<file path="src/rtl/mem_port_arbiter.sv">
// Arbitrates the single synchronous memory port between instruction fetch and load/store.
// Optional build macro ARB_ROUND_ROBIN_EN: round-robin on conflicts (default: load/store priority).
module mem_port_arbiter #(
   parameter int AW          = 64,
   parameter int DW          = 64,
   parameter int WAIT_CYCLES = 1
) (
   input  logic          clock,
   input  logic          reset,
   input  logic          if_req,
   input  logic [AW-1:0] if_addr,
   output logic          if_gnt,
   output logic          if_valid,
   output logic [31:0]   if_rdata,
   input  logic          ls_req,
   input  logic          ls_we,
   input  logic [AW-1:0] ls_addr,
   input  logic [DW-1:0] ls_wdata,
   output logic          ls_gnt,
   output logic          ls_valid,
   output logic [DW-1:0] ls_rdata,
   output logic          mem_en,
   output logic          mem_we,
   output logic [AW-1:0] mem_addr,
   output logic [DW-1:0] mem_wdata,
   input  logic [DW-1:0] mem_rdata,
   output logic          busy
);

   typedef enum logic [1:0] {S_IDLE, S_ISSUE, S_WAIT, S_RESP} state_t;

   localparam logic [3:0] WAIT_INIT = 4'(WAIT_CYCLES);

   state_t        state_q, state_d;
   logic [3:0]    cnt_q, cnt_d;
   logic          win_ls_q, win_ls_d;
   logic          win_we_q, win_we_d;
   logic          mem_en_q, mem_en_d;
   logic          mem_we_q, mem_we_d;
   logic [AW-1:0] mem_addr_q, mem_addr_d;
   logic [DW-1:0] mem_wdata_q, mem_wdata_d;
   logic          if_gnt_q, if_gnt_d;
   logic          ls_gnt_q, ls_gnt_d;
   logic          if_valid_q, if_valid_d;
   logic          ls_valid_q, ls_valid_d;
   logic [31:0]   if_rdata_q, if_rdata_d;
   logic [DW-1:0] ls_rdata_q, ls_rdata_d;
   logic          busy_q, busy_d;
   logic          pick_ls;

`ifdef ARB_ROUND_ROBIN_EN
   logic last_ls_q, last_ls_d;

   // On a conflict the requester that was not served last wins; flag resets to fetch.
   assign pick_ls = ls_req & (~if_req | ~last_ls_q);

   always_comb begin
      last_ls_d = last_ls_q;
      if (state_q == S_ISSUE) begin
         last_ls_d = win_ls_q;
      end
   end

   always_ff @(posedge clock or negedge reset) begin
      if (!reset) begin
         last_ls_q <= 1'b0;
      end else begin
         last_ls_q <= last_ls_d;
      end
   end
`else
   assign pick_ls = ls_req;
`endif

   always_comb begin
      state_d     = state_q;
      cnt_d       = cnt_q;
      win_ls_d    = win_ls_q;
      win_we_d    = win_we_q;
      mem_en_d    = 1'b0;
      mem_we_d    = 1'b0;
      mem_addr_d  = mem_addr_q;
      mem_wdata_d = mem_wdata_q;
      if_gnt_d    = 1'b0;
      ls_gnt_d    = 1'b0;
      if_valid_d  = 1'b0;
      ls_valid_d  = 1'b0;
      if_rdata_d  = if_rdata_q;
      ls_rdata_d  = ls_rdata_q;

      unique case (state_q)
         S_IDLE: begin
            // Strobes and grants are computed here so they appear registered in ISSUE.
            if (if_req || ls_req) begin
               state_d     = S_ISSUE;
               win_ls_d    = pick_ls;
               win_we_d    = pick_ls & ls_we;
               mem_en_d    = 1'b1;
               mem_we_d    = pick_ls & ls_we;
               mem_addr_d  = pick_ls ? ls_addr : if_addr;
               mem_wdata_d = pick_ls ? ls_wdata : '0;
               if_gnt_d    = ~pick_ls;
               ls_gnt_d    = pick_ls;
            end
         end
         S_ISSUE: begin
            cnt_d   = WAIT_INIT;
            state_d = S_WAIT;
         end
         S_WAIT: begin
            cnt_d = cnt_q - 4'd1;
            if (cnt_q == 4'd1) begin
               state_d = S_RESP;
               if (win_ls_q) begin
                  ls_valid_d = 1'b1;
                  if (!win_we_q) begin
                     ls_rdata_d = mem_rdata;
                  end
               end else begin
                  if_valid_d = 1'b1;
                  if_rdata_d = mem_rdata[31:0];
               end
            end
         end
         S_RESP: begin
            state_d = S_IDLE;
         end
         default: begin
            state_d = S_IDLE;
         end
      endcase

      busy_d = (state_d != S_IDLE);
   end

   always_ff @(posedge clock or negedge reset) begin
      if (!reset) begin
         state_q     <= S_IDLE;
         cnt_q       <= '0;
         win_ls_q    <= 1'b0;
         win_we_q    <= 1'b0;
         mem_en_q    <= 1'b0;
         mem_we_q    <= 1'b0;
         mem_addr_q  <= '0;
         mem_wdata_q <= '0;
         if_gnt_q    <= 1'b0;
         ls_gnt_q    <= 1'b0;
         if_valid_q  <= 1'b0;
         ls_valid_q  <= 1'b0;
         if_rdata_q  <= '0;
         ls_rdata_q  <= '0;
         busy_q      <= 1'b0;
      end else begin
         state_q     <= state_d;
         cnt_q       <= cnt_d;
         win_ls_q    <= win_ls_d;
         win_we_q    <= win_we_d;
         mem_en_q    <= mem_en_d;
         mem_we_q    <= mem_we_d;
         mem_addr_q  <= mem_addr_d;
         mem_wdata_q <= mem_wdata_d;
         if_gnt_q    <= if_gnt_d;
         ls_gnt_q    <= ls_gnt_d;
         if_valid_q  <= if_valid_d;
         ls_valid_q  <= ls_valid_d;
         if_rdata_q  <= if_rdata_d;
         ls_rdata_q  <= ls_rdata_d;
         busy_q      <= busy_d;
      end
   end

   assign if_gnt    = if_gnt_q;
   assign if_valid  = if_valid_q;
   assign if_rdata  = if_rdata_q;
   assign ls_gnt    = ls_gnt_q;
   assign ls_valid  = ls_valid_q;
   assign ls_rdata  = ls_rdata_q;
   assign mem_en    = mem_en_q;
   assign mem_we    = mem_we_q;
   assign mem_addr  = mem_addr_q;
   assign mem_wdata = mem_wdata_q;
   assign busy      = busy_q;

endmodule
</file>
<file path="config.mk">
export PLATFORM = asap7
export DESIGN_NAME = mem_port_arbiter
export DESIGN_NICKNAME = d
export VERILOG_FILES = /design/src/rtl/mem_port_arbiter.sv
export SDC_FILE = /design/constraint.sdc
export NUM_CORES = 1
export LEC_CHECK = 0
export ABC_AREA = 1
export BUFFER_PORTS_ARGS = -buffer_cell BUFx2_ASAP7_75t_R
export CORE_MARGIN = 1.5
export CORE_UTILIZATION = 55
export CORNER = TC
export DETAILED_ROUTE_END_ITERATION = 10
export MAX_ROUTING_LAYER = M5
export PLACE_DENSITY = 0.91
export SLEW_MARGIN = 20
export SYNTH_ARGS = -nofsm -noshare
export SYNTH_HDL_FRONTEND = slang
export SYNTH_SLANG_ARGS = --single-unit
</file>
<file path="constraint.sdc">
# times in ps, capacitances in fF
create_clock -name clock -period 635 [get_ports clock]
set_clock_uncertainty 15 [all_clocks]
set_input_delay 63.5 -clock clock [delete_from_list [all_inputs] [get_ports clock]]
set_output_delay 63.5 -clock clock [all_outputs]
set_load 2 [all_outputs]
</file>
==> reports/results.env, run 1 <==
OUTCOME='finished, final reports clean'
DRIVE_GT1_FRAC=0.501
CTS_BUFFER_DEPTH=3
NET-SWITCHING-POWER_uW=1020
MAXSLEWVIOLCOUNT=0
TIMING.CRITICAL_PATH.SLOWEST_CELL_DELAY_PS=95
FIRST_GLOBAL_VIAS=15800
RSZ0062_AT_GRT='no'
FOOTPRINT_OF_THE_MULTI_INPUT_GATES_UM2=65.2
VDD_DROP_MAX_V=0.00371
DRT_PRE_ANTENNA_ITERS=4
WORSTPATHBUFFERINVERTERCOUNT=2
LAYOUT.CELLS.MOST_COMMON_LIST='999 x BUFx2, 269 x INVx1, 239 x DFFASRHQNx1, 239 x TIEHIx1, 135 x AO21x1'
DRT_FIRST_ITER_VIOLATIONS=436
POWER_REPORT.INTERNAL_TOTAL_uW=1530
YS_SEQ_AREA_FRAC=0.516
SYNTHSIMPLEGATEAREAFRAC=0.190
SHARE_COMB_OF_TOTAL_POWER=0.523
SYN-INSTANCE-COUNT=1199
CLK_SINKS=239
HTREE_LEVELS=1
FINAL.MIN_CLOCK_PERIOD_PS=417
CRITICAL_PATH.SLOWEST_CELL='NAND3x2'
CTS_BUFFERS=28
R2R_CELLS=6
SYNTH_COMB_AREA_LEADER='simple AND/OR/NAND/NOR gates'
HOLD-PATH-CELL-COUNT=4
SYNTH_TOP_AREA_FRAC=0.516
POWER.DENSITY_nW_PER_UM2=9700
TIGHTESTPINTRANSITION_PS=256
SYNTH_SEQ_CELLS=239
FMAX_GHz=2.40
MOSTFREQUENTLAYOUTCELL='BUFx2'
WORST_EP_REQUIRED_TIME_PS=697
POSTCTSSETUPREPAIRBUFS=0
SYNTH_COMPOUND_GATE_AREA_SHARE=0.180
REGAREA_UM2=90.6
DESIGN.FINAL.NETS=2648
DRCVIOLATIONCOUNT=0
IO_BUFFERS=491
CRITICAL_PATH_CELL_BY_CELL='INVx2, NOR3x2, NAND3x2, BUFx10, NOR3x1, NOR2x1'
POST-ROUTE-UTIL=0.843
PERIOD_SHARE=0.657
FLOORPLAN.DIE.WIDTH_UM=20.9
SWITCHING_SHARE_OF_POWER=0.400
DETAIL-ROUTE-ANTENNA-NETS=0
DRT-VIAS-PER-INSTANCE=6.80
WORST_R2R_ENDPOINT='ls_rdata[36]$_DFFE_PN0P_'
PLACE.GP.CONGESTION=0.704
MAX-SLEW-MARGIN-REL=0.199
GLOBAL_ROUTE.OVERFLOW_TOTAL=0
REG2REG_SLACK_PS=218
GRT_FIRST_PASS_WIRELENGTH_UM=8900
WL_UM=6530
DETAIL_PLACEMENT_HPWL_UM=3590
GRT_START_MAX_NET_PINS=131
WORST-ENDPOINT-ARRIVAL_PS=479
PATH_CLASS='flop to flop'
WORST_HOLD_STARTPOINT='ls_addr[6]'
SEQPWRFRAC=0.323
FRACTION_OF_POWER_CONSUMED_BY_THE_CLOCK_NETWORK=0.154
TOTAL_ROUTING_USAGE_GR=0.211
SYNTH_CELL_TYPE_COUNT=27
CRITPATHCAPTURETYPE='flop'
AREA.GROWTH.SYNTH_TO_FINAL_PCT=50.1
WORST_SKEW_PAIR.LATE_LATENCY_PS=102
NUM_IO_PINS=492
COUNT_OF_ENDPOINTS_FAILING_HOLD_IN_THE_FINAL_TIMING_REPORT=0
SYNTH.AVG_CELL_AREA_UM2=0.146
ROWS=65
LEADING_POST_SYNTHESIS_CELLS_BY_CELL_AREA='DFFASRHQNx1 52%, INVx1 6.8%, AO21x1 6.7%, AND2x2 6.5%, NOR3x1 5.9%'
FINAL.FILL_COUNT=845
CRIT_PATH_START_KIND='flop'
CTS_TREE='built'
WORST_PATH_DOMINANT_CELL_FAMILY='simple AND/OR/NAND/NOR gates'
INSERTEDDIODECOUNT=0
SETUP_VIOLATIONS=0
HOLD_PATH.CLASS='input port to flop'
POST_SYNTH_XOR_AREA_FRACTION=0.00183
FINAL.SETUP.TNS_PS=0
WORST_SETUP_HOLD_PATH_CLK_SLEW_PS=17
DIE_H_UM=20.9
VIAS=17300
SYNTH_TOP_AREA_CELL='DFFASRHQNx1'
SYNTHADDERAREAFRAC=0
CORE_AREA_UM2=313
DIE_AREA_UM2=435
INITIAL_CORE_UTIL=0.561
PATH_MAX_FANOUT=39
TIMING.MAX_CAP.VIOLATIONS=0
HOLD_END='mem_addr[6]$_DFFE_PN0P_'
POST_SYN_AREA_UM2=176
WL_PER_CELL_UM=2.57
P_LEAK_uW=0.177
REGTOREGSTARTPOINT='state_q[0]$_DFF_PN0_'
POWER.TOTAL_uW=2560
CLOCKROOTBUFFER='BUFx4'
WARNINGS_FROM_YOSYS=1
## power by group through the flow
stage	Clock [uW]	Sequential, uW	Combinational (uW)
after CTS	389	810	1270
after global routing	406	830	1380
final	394	825	1340
after detailed placement	0	820	1170
after global placement	0	814	1150
after floorplan	0	806	860
## layout make-up
type                    count  area share
inverters                 274      0.0458
multi-input cells         608       0.248
clock buffers              52      0.0300
tie cells                 239      0.0397
flip-flops and latches    239       0.344
repair buffers            997       0.279
well taps                 130      0.0144
## routing by layer
metal  GRT usage  routed length (um)
M6             -                   0
M4        0.0764                1200
M5        0.0587                 413
M3         0.350                3280
M2         0.308                1640
M7             -                   0
## Yosys cell counts
cell type	number
DFFASRHQNx1	239
BUFx12f	6
AO22x1	64
OAI21x1	33
AOI21x1	64
NAND2x2	1
INVx1	271
XOR2x2	1
BUFx2	42
AND3x1	2
AND2x2	130
XNOR2x2	1
OR2x2	1
TIEHIx1	1
NOR2x1	56
NOR3x2	1
NOR2x2	16
OR3x1	1
NAND3x1	2
NOR3x1	65
NAND3x2	1
AO21x1	135
BUFx3	19
NAND2x1	34
INVx2	3
BUFx4f	4
BUFx6f	6
## worst max path at each step
stage | start | end | slack [ps] | depth (start not counted)
4_1_cts | state_q[1]$_DFF_PN0_ | if_rdata[2]$_DFFE_PN0P_ | 238 | 7
3_3_place_gp | ls_req | busy$_DFF_PN0_ | 244 | 4
2_1_floorplan | state_q[0]$_DFF_PN0_ | ls_rdata[24]$_DFFE_PN0P_ | 358 | 6
5_1_grt | state_q[1]$_DFF_PN0_ | if_rdata[26]$_DFFE_PN0P_ | 210 | 7
3_5_place_dp | ls_req | busy$_DFF_PN0_ | 240 | 4
6_report | state_q[0]$_DFF_PN0_ | ls_rdata[36]$_DFFE_PN0P_ | 218 | 6
## stage by stage
| step | cell area, um^2 | std cells | hold slack [ps] | setup slack (ps) |
|---|---|---|---|---|
| 2_1_floorplan | 186 | 1437 | 27.3 | 358 |
| 3_3_place_gp | 219 | 1991 | 51.8 | 244 |
| 3_5_place_dp | 219 | 1991 | 52.0 | 240 |
| 4_1_cts | 257 | 2452 | -17.0 | 238 |
| 5_1_grt | 263 | 2539 | -2.30 | 210 |
| 6_report | 263 | 2539 | 4.07 | 218 |
## timing repair
action / in CTS / in global routing
hold endpoints to repair: 264 / 58
hold buffers: 409 / 87
gates resized for setup: 0 / 0
## flip-flops by register name, summed over array words and instances, names as in the netlist, 2 cells and up
register	flops
ls_rdata	64
mem_addr	64
mem_wdata	64
if_rdata	32
cnt_q	4
state_q	2
## worst reg2reg max path, stage by stage (launching register included)
cell and delay (ps):
DFFASRHQNx1 79, INVx2 28, NOR3x2 24, NAND3x2 95, BUFx10 73, NOR3x1 61, NOR2x1 19
## kinds of logic (layout without fill, tap and decap cells)
family          Yosys count  after routing
compound gates          296            296
xor+xnor                  2              2
buf+inv                 351           1323
flops                   239            239
simple gates            310            310
other cells               1            239
Power figures use the tool's default switching activity.
==> inputs of run 2 (changes only) <==
CORE_UTILIZATION = 47   (was 55)
PLACE_DENSITY = 0.83   (was 0.91)
clock period = 370 ps   (was 635 ps; I/O delays follow)
==> reports/results.env, run 2 (synthesis results as in run 1) <==
POWER.TOTAL_uW=4770  # +87%
TIMING.CRITICAL_PATH.SLOWEST_CELL_DELAY_PS=88  # -7 ps
INITIAL_CORE_UTIL=0.475  # -0.0863
POWER.DENSITY_nW_PER_UM2=16200  # +67%
INSERTEDDIODECOUNT=0  # unchanged
LAYOUT.CELLS.MOST_COMMON_LIST='1383 x BUFx2, 269 x INVx1, 239 x DFFASRHQNx1, 239 x TIEHIx1, 135 x AO21x1'
OUTCOME='finished, final reports clean'
AREA.GROWTH.SYNTH_TO_FINAL_PCT=67.9
CLOCKROOTBUFFER='BUFx4'
FLOORPLAN.DIE.WIDTH_UM=22.3  # +7.0%
DRCVIOLATIONCOUNT=0  # unchanged
WORST_EP_REQUIRED_TIME_PS=436  # -261 ps
SHARE_COMB_OF_TOTAL_POWER=0.561  # +0.038
PATH_MAX_FANOUT=57  # +46%
RSZ0062_AT_GRT='no'
FINAL.SETUP.TNS_PS=0  # unchanged
FIRST_GLOBAL_VIAS=15500  # -1.4%
MAXSLEWVIOLCOUNT=0  # unchanged
DIE_AREA_UM2=498  # +14%
GRT_FIRST_PASS_WIRELENGTH_UM=8610  # -3.3%
GLOBAL_ROUTE.OVERFLOW_TOTAL=0  # unchanged
CLK_SINKS=239  # unchanged
WORST-ENDPOINT-ARRIVAL_PS=415  # -65 ps
CRIT_PATH_START_KIND='flop'
ROWS=71  # +9.2%
GRT_UTIL_M4=0.0572  # -0.0191
WL_UM=7250  # +11%
CRITICAL_PATH_CELL_BY_CELL='INVx1, NAND3x1, NOR2x1, NAND2x1, BUFx10, NAND2x1, OAI21x1, BUFx2'
CTS_BUFFERS=28  # unchanged
CRITICAL_PATH.SLOWEST_CELL='DFFASRHQNx1'
SEQPWRFRAC=0.298  # -0.025
VDD_DROP_MAX_V=0.00550  # +48%
WORST_SETUP_HOLD_PATH_CLK_SLEW_PS=17  # about the same
GRT_START_MAX_NET_PINS=88  # -33%
DIE_H_UM=22.3  # +7.0%
POWER_REPORT.INTERNAL_TOTAL_uW=2880  # +88%
NUM_IO_PINS=492  # unchanged
VIAS=19300  # +12%
COUNT_OF_ENDPOINTS_FAILING_HOLD_IN_THE_FINAL_TIMING_REPORT=0  # unchanged
TIMING.MAX_CAP.VIOLATIONS=0  # unchanged
DRT_FIRST_ITER_VIOLATIONS=488  # +12%
HTREE_LEVELS=1  # unchanged
USE_M2=0.274  # -0.0338
CRITPATHCAPTURETYPE='flop'
FMAX_GHz=2.87  # +20%
CORE_AREA_UM2=370  # +18%
WORST_SKEW_PAIR.LATE_LATENCY_PS=106  # +4 ps
PATH_CLASS='flop to flop'
SWITCHING_SHARE_OF_POWER=0.395  # -0.00504
PERIOD_SHARE=0.942  # +0.285
DESIGN.FINAL.NETS=3057  # +15%
TOTAL_ROUTING_USAGE_GR=0.175  # -0.0367
MAX-SLEW-MARGIN-REL=0.382  # +0.183
GLOBAL_ROUTE.USAGE.M3=0.280  # -0.0703
DRIVE_GT1_FRAC=0.573  # +0.0720
TIGHTESTPINTRANSITION_PS=198  # -58.5 ps
FRACTION_OF_POWER_CONSUMED_BY_THE_CLOCK_NETWORK=0.141  # -0.013
HOLD_PATH.CLASS='input port to flop'
DETAIL-ROUTE-ANTENNA-NETS=0  # unchanged
CTS_TREE='built'
BUSIEST_GRT_LAYER='M3'
MOSTFREQUENTLAYOUTCELL='BUFx2'
DRT-VIAS-PER-INSTANCE=6.53  # -4.1%
DETAIL_PLACEMENT_HPWL_UM=3610  # +0.55%
SETUP_VIOLATIONS=0  # unchanged
PLACE.GP.CONGESTION=0.635  # -9.8%
IO_BUFFERS=491  # unchanged
DRT_PRE_ANTENNA_ITERS=4  # unchanged
CRITPATHMOSTFREQUENTCELL='NAND2x1'
FINAL.MIN_CLOCK_PERIOD_PS=349  # -68.5 ps
CTS_BUFFER_DEPTH=3  # unchanged
P_LEAK_uW=0.211  # +19%
WL_PER_CELL_UM=2.45  # -4.7%
NET-SWITCHING-POWER_uW=1890  # +84%
## run 2: final cells by class
type,count,area [um^2]
Clock buffer,48,7.55
Clock inverter,1,0.350
Fill cell,1099,74.8
Inverter,274,12.1
Multi-Input combinational cell,608,65.2
Sequential cell,239,90.6
Tap cell,142,4.14
Tie cell,239,10.5
Timing Repair Buffer,1406,104
## run 2: final timing paths
path,startpoint,endpoint,slack (ps),cells after the start
setup / recovery,state_q[1]$_DFF_PN0_,if_rdata[31]$_DFFE_PN0P_,21,8
hold reg to reg,ls_rdata[5]$_DFFE_PN0P_,ls_rdata[5]$_DFFE_PN0P_,58,3
max in group asynchronous,reset,mem_wdata[17]$_DFFE_PN0P_,217,9
hold / removal,ls_wdata[40],mem_wdata[40]$_DFFE_PN0P_,6,6
setup reg to reg,state_q[1]$_DFF_PN0_,if_rdata[31]$_DFFE_PN0P_,21,8
min in group asynchronous,reset,if_rdata[19]$_DFFE_PN0P_,18,7
## run 2: what timing repair did
item                                   in CTS  in global routing
setup buffers                               0                  1
endpoints found under the hold margin     470                191
hold buffers                              417                469
setup endpoints to repair                   0                  7
resized for setup                           0                  0
## run 2: routing by layer
| layer | vias to the layer above | wire length, um |
|---|---|---|
| M1 | 6647 | - |
| M2 | 9882 | 1960 |
| M3 | 2376 | 3630 |
| M4 | 393 | 1220 |
| M5 | 0 | 443 |
| M6 | 0 | 0 |
| M7 | - | 0 |
## run 2: critical path: cells and delay by family (launching register included)
kind | cells | cell delay [ps]
compound gates | 1 | 13
buf+inv | 3 | 91
flops | 1 | 88
simple gates | 4 | 94
## run 2: power groups by stage
stage | clock (uW) | combinational (uW) | sequential, uW
after floorplan | 0 | 1480 | 1380
after global placement | 0 | 2010 | 1400
after detailed placement | 0 | 2030 | 1400
after CTS | 659 | 2310 | 1390
after global routing | 693 | 2760 | 1430
final | 673 | 2680 | 1420
## run 2: through the flow
| step | cell area (um^2) | util | hold slack (ps) | std cells | setup slack (ps) |
|---|---|---|---|---|---|
| after global routing | 295 | 0.798 | 0.624 | 2957 | 10.4 |
| final | 295 | 0.798 | 5.73 | 2957 | 21.5 |
| after global placement | 222 | 0.600 | 35.3 | 2019 | 57.4 |
| after CTS | 260 | 0.703 | -59.3 | 2485 | 19.4 |
| after floorplan | 186 | - | 0.837 | 1437 | 93.3 |
| after detailed placement | 222 | 0.600 | 34.4 | 2019 | 51.7 |
==> inputs of run 3 (changes only) <==
CORE_UTILIZATION = 23   (was 47)
PLACE_DENSITY = 0.5   (was 0.83)
==> reports/results.env, run 3 (synthesis results as in run 1) <==
OUTCOME='finished, final reports clean'
DRCVIOLATIONCOUNT=0  # unchanged
INSERTEDDIODECOUNT=0  # unchanged
VDD_DROP_MAX_V=0.00514  # -6.6%
DRT-VIAS-PER-INSTANCE=5.65  # -13%
ROWS=101  # +42%
CLOCKROOTBUFFER='BUFx8'
P_LEAK_uW=0.196  # -7.3%
HTREE_LEVELS=1  # unchanged
WORST-ENDPOINT-ARRIVAL_PS=406  # -9 ps
DRIVE_GT1_FRAC=0.536  # -0.0366
CTS-HOLD-FIX-BUFFERS=433  # +3.8%
COUNT_OF_ENDPOINTS_FAILING_HOLD_IN_THE_FINAL_TIMING_REPORT=0  # unchanged
CTS_BUFFER_DEPTH=3  # unchanged
MOSTFREQUENTLAYOUTCELL='BUFx2'
DESIGN.FINAL.NETS=2844  # -7.0%
CTS_BUFFERS=16  # -43%
CTS_TREE='built'
DETAIL-ROUTE-ANTENNA-NETS=0  # unchanged
DRT_PRE_ANTENNA_ITERS=4  # unchanged
CLK_SINKS=239  # unchanged
MAX-SLEW-MARGIN-REL=0.335  # -0.0469
VIAS=16100  # -17%
NUM_IO_PINS=492  # unchanged
FINALINSTANCEAREA_UM2=282  # -4.5%
WORST_SKEW_PAIR.LATE_LATENCY_PS=89  # -17 ps
FINAL.SETUP.TNS_PS=0  # unchanged
LAYOUT.CELLS.MOST_COMMON_LIST='1174 x BUFx2, 269 x INVx1, 239 x DFFASRHQNx1, 239 x TIEHIx1, 135 x AO21x1'
CRITPATHCAPTURETYPE='flop'
GLOBAL_ROUTE.OVERFLOW_TOTAL=0  # unchanged
DIE_AREA_UM2=938  # +88%
RSZ0062_AT_GRT='no'
POST-ROUTE-UTIL=0.374  # -0.423
WL_PER_CELL_UM=2.00  # -19%
FIRST_GLOBAL_VIAS=14500  # -6.4%
FMAX_GHz=2.85  # -0.53%
WORST_EP_REQUIRED_TIME_PS=425  # -11 ps
CORE_AREA_UM2=752  # +100%
FINAL.MIN_CLOCK_PERIOD_PS=350  # +1.85 ps
WL_UM=5680  # -22%
DRT_FIRST_ITER_VIOLATIONS=213  # -56%
SETUP_VIOLATIONS=0  # unchanged
POST-PLACE-WS_PS=47.8  # -3.91 ps
GRT_START_MAX_NET_PINS=68  # -23%
POWER.DENSITY_nW_PER_UM2=15500  # -4.4%
IO_BUFFERS=491  # unchanged
WORST_SETUP_HOLD_PATH_CLK_SLEW_PS=18  # about the same
R2R_CELLS=8  # unchanged
MAXSLEWVIOLCOUNT=0  # unchanged
INITIAL_CORE_UTIL=0.233  # -0.242
HOLD-PATH-CELL-COUNT=5  # -1
TIMING.MAX_CAP.VIOLATIONS=0  # unchanged
POSTCTSSETUPREPAIRBUFS=0  # unchanged
DETAIL_PLACEMENT_HPWL_UM=4040  # +12%
TIGHTESTPINTRANSITION_PS=213  # +15.0 ps
DIE_H_UM=30.6  # +37%
GRT_FIRST_PASS_WIRELENGTH_UM=8220  # -4.6%
FLOORPLAN.DIE.WIDTH_UM=30.6  # +37%
TOTAL_ROUTING_USAGE_GR=0.0898  # -0.0847
LAYOUT_SETUP_WS_PS=19.7  # -1.85 ps
PLACE.GP.CONGESTION=0.613  # -3.4%
HOLD_PATH.CLASS='input port to flop'
PATH_CLASS='flop to flop'
DPL-INSTANCE-AREA_UM2=225  # +1.7%
FINAL.FILL_COUNT=3615  # +230%
AREA.GROWTH.SYNTH_TO_FINAL_PCT=60.4
PATH_MAX_FANOUT=44  # -23%
PERIOD_SHARE=0.947  # +0.00499
POWER.TOTAL_uW=4360  # -8.6%
CRIT_PATH_START_KIND='flop'
==> run 3: layout make-up <==
class / count / area (um^2) / area share
flip-flops and latches: 239 / 90.6 / 0.322
repair buffers: 1205 / 89.6 / 0.318
multi-input cells: 608 / 65.2 / 0.232
inverters: 274 / 12.1 / 0.0429
tie cells: 239 / 10.5 / 0.0371
well taps: 253 / 7.38 / 0.0262
clock buffers: 19 / 5.12 / 0.0182
clock inverters: 9 / 1.14 / 0.00404
==> run 3: where the power goes <==
part / switching, uW / internal, uW
clock network: 304 / 305
logic: 1280 / 1080
registers: 117 / 1270
total: 1700 / 2650
==> run 3: metal layers <==
layer | vias up | global-route usage | routed length (um)
M1 | 6212 | - | -
M2 | 8618 | 0.154 | 2120
M3 | 1022 | 0.130 | 2540
M4 | 242 | 0.0390 | 782
M5 | 0 | 0.0169 | 242
M6 | 0 | - | 0
M7 | - | - | 0
==> run 3: path summary, 6_finish.rpt <==
path	start	endpoint	slack (ps)
max	state_q[1]$_DFF_PN0_	mem_addr[13]$_DFFE_PN0P_	20
min	ls_wdata[30]	mem_wdata[30]$_DFFE_PN0P_	4
max reg2reg	state_q[1]$_DFF_PN0_	mem_addr[13]$_DFFE_PN0P_	20
min reg2reg	ls_rdata[34]$_DFFE_PN0P_	ls_rdata[34]$_DFFE_PN0P_	55
max in group asynchronous	reset	ls_rdata[53]$_DFFE_PN0P_	263
min in group asynchronous	reset	state_q[0]$_DFF_PN0_	7
==> run 3: stage by stage <==
step	hold slack, ps	cells
2_1_floorplan	0.837	1437
5_1_grt	-0.326	2846
4_1_cts	-37.7	2595
6_report	3.84	2846
3_3_place_gp	37.5	2134
3_5_place_dp	37.6	2134
==> run 3: worst max-delay path, cell delays in order, from the launching register on <==
cell	delay, ps
DFFASRHQNx1	80
BUFx3	34
NAND2x1	23
INVx2	15
OAI21x1	17
BUFx3	53
AND2x2	38
AO21x1	15
BUFx2	18
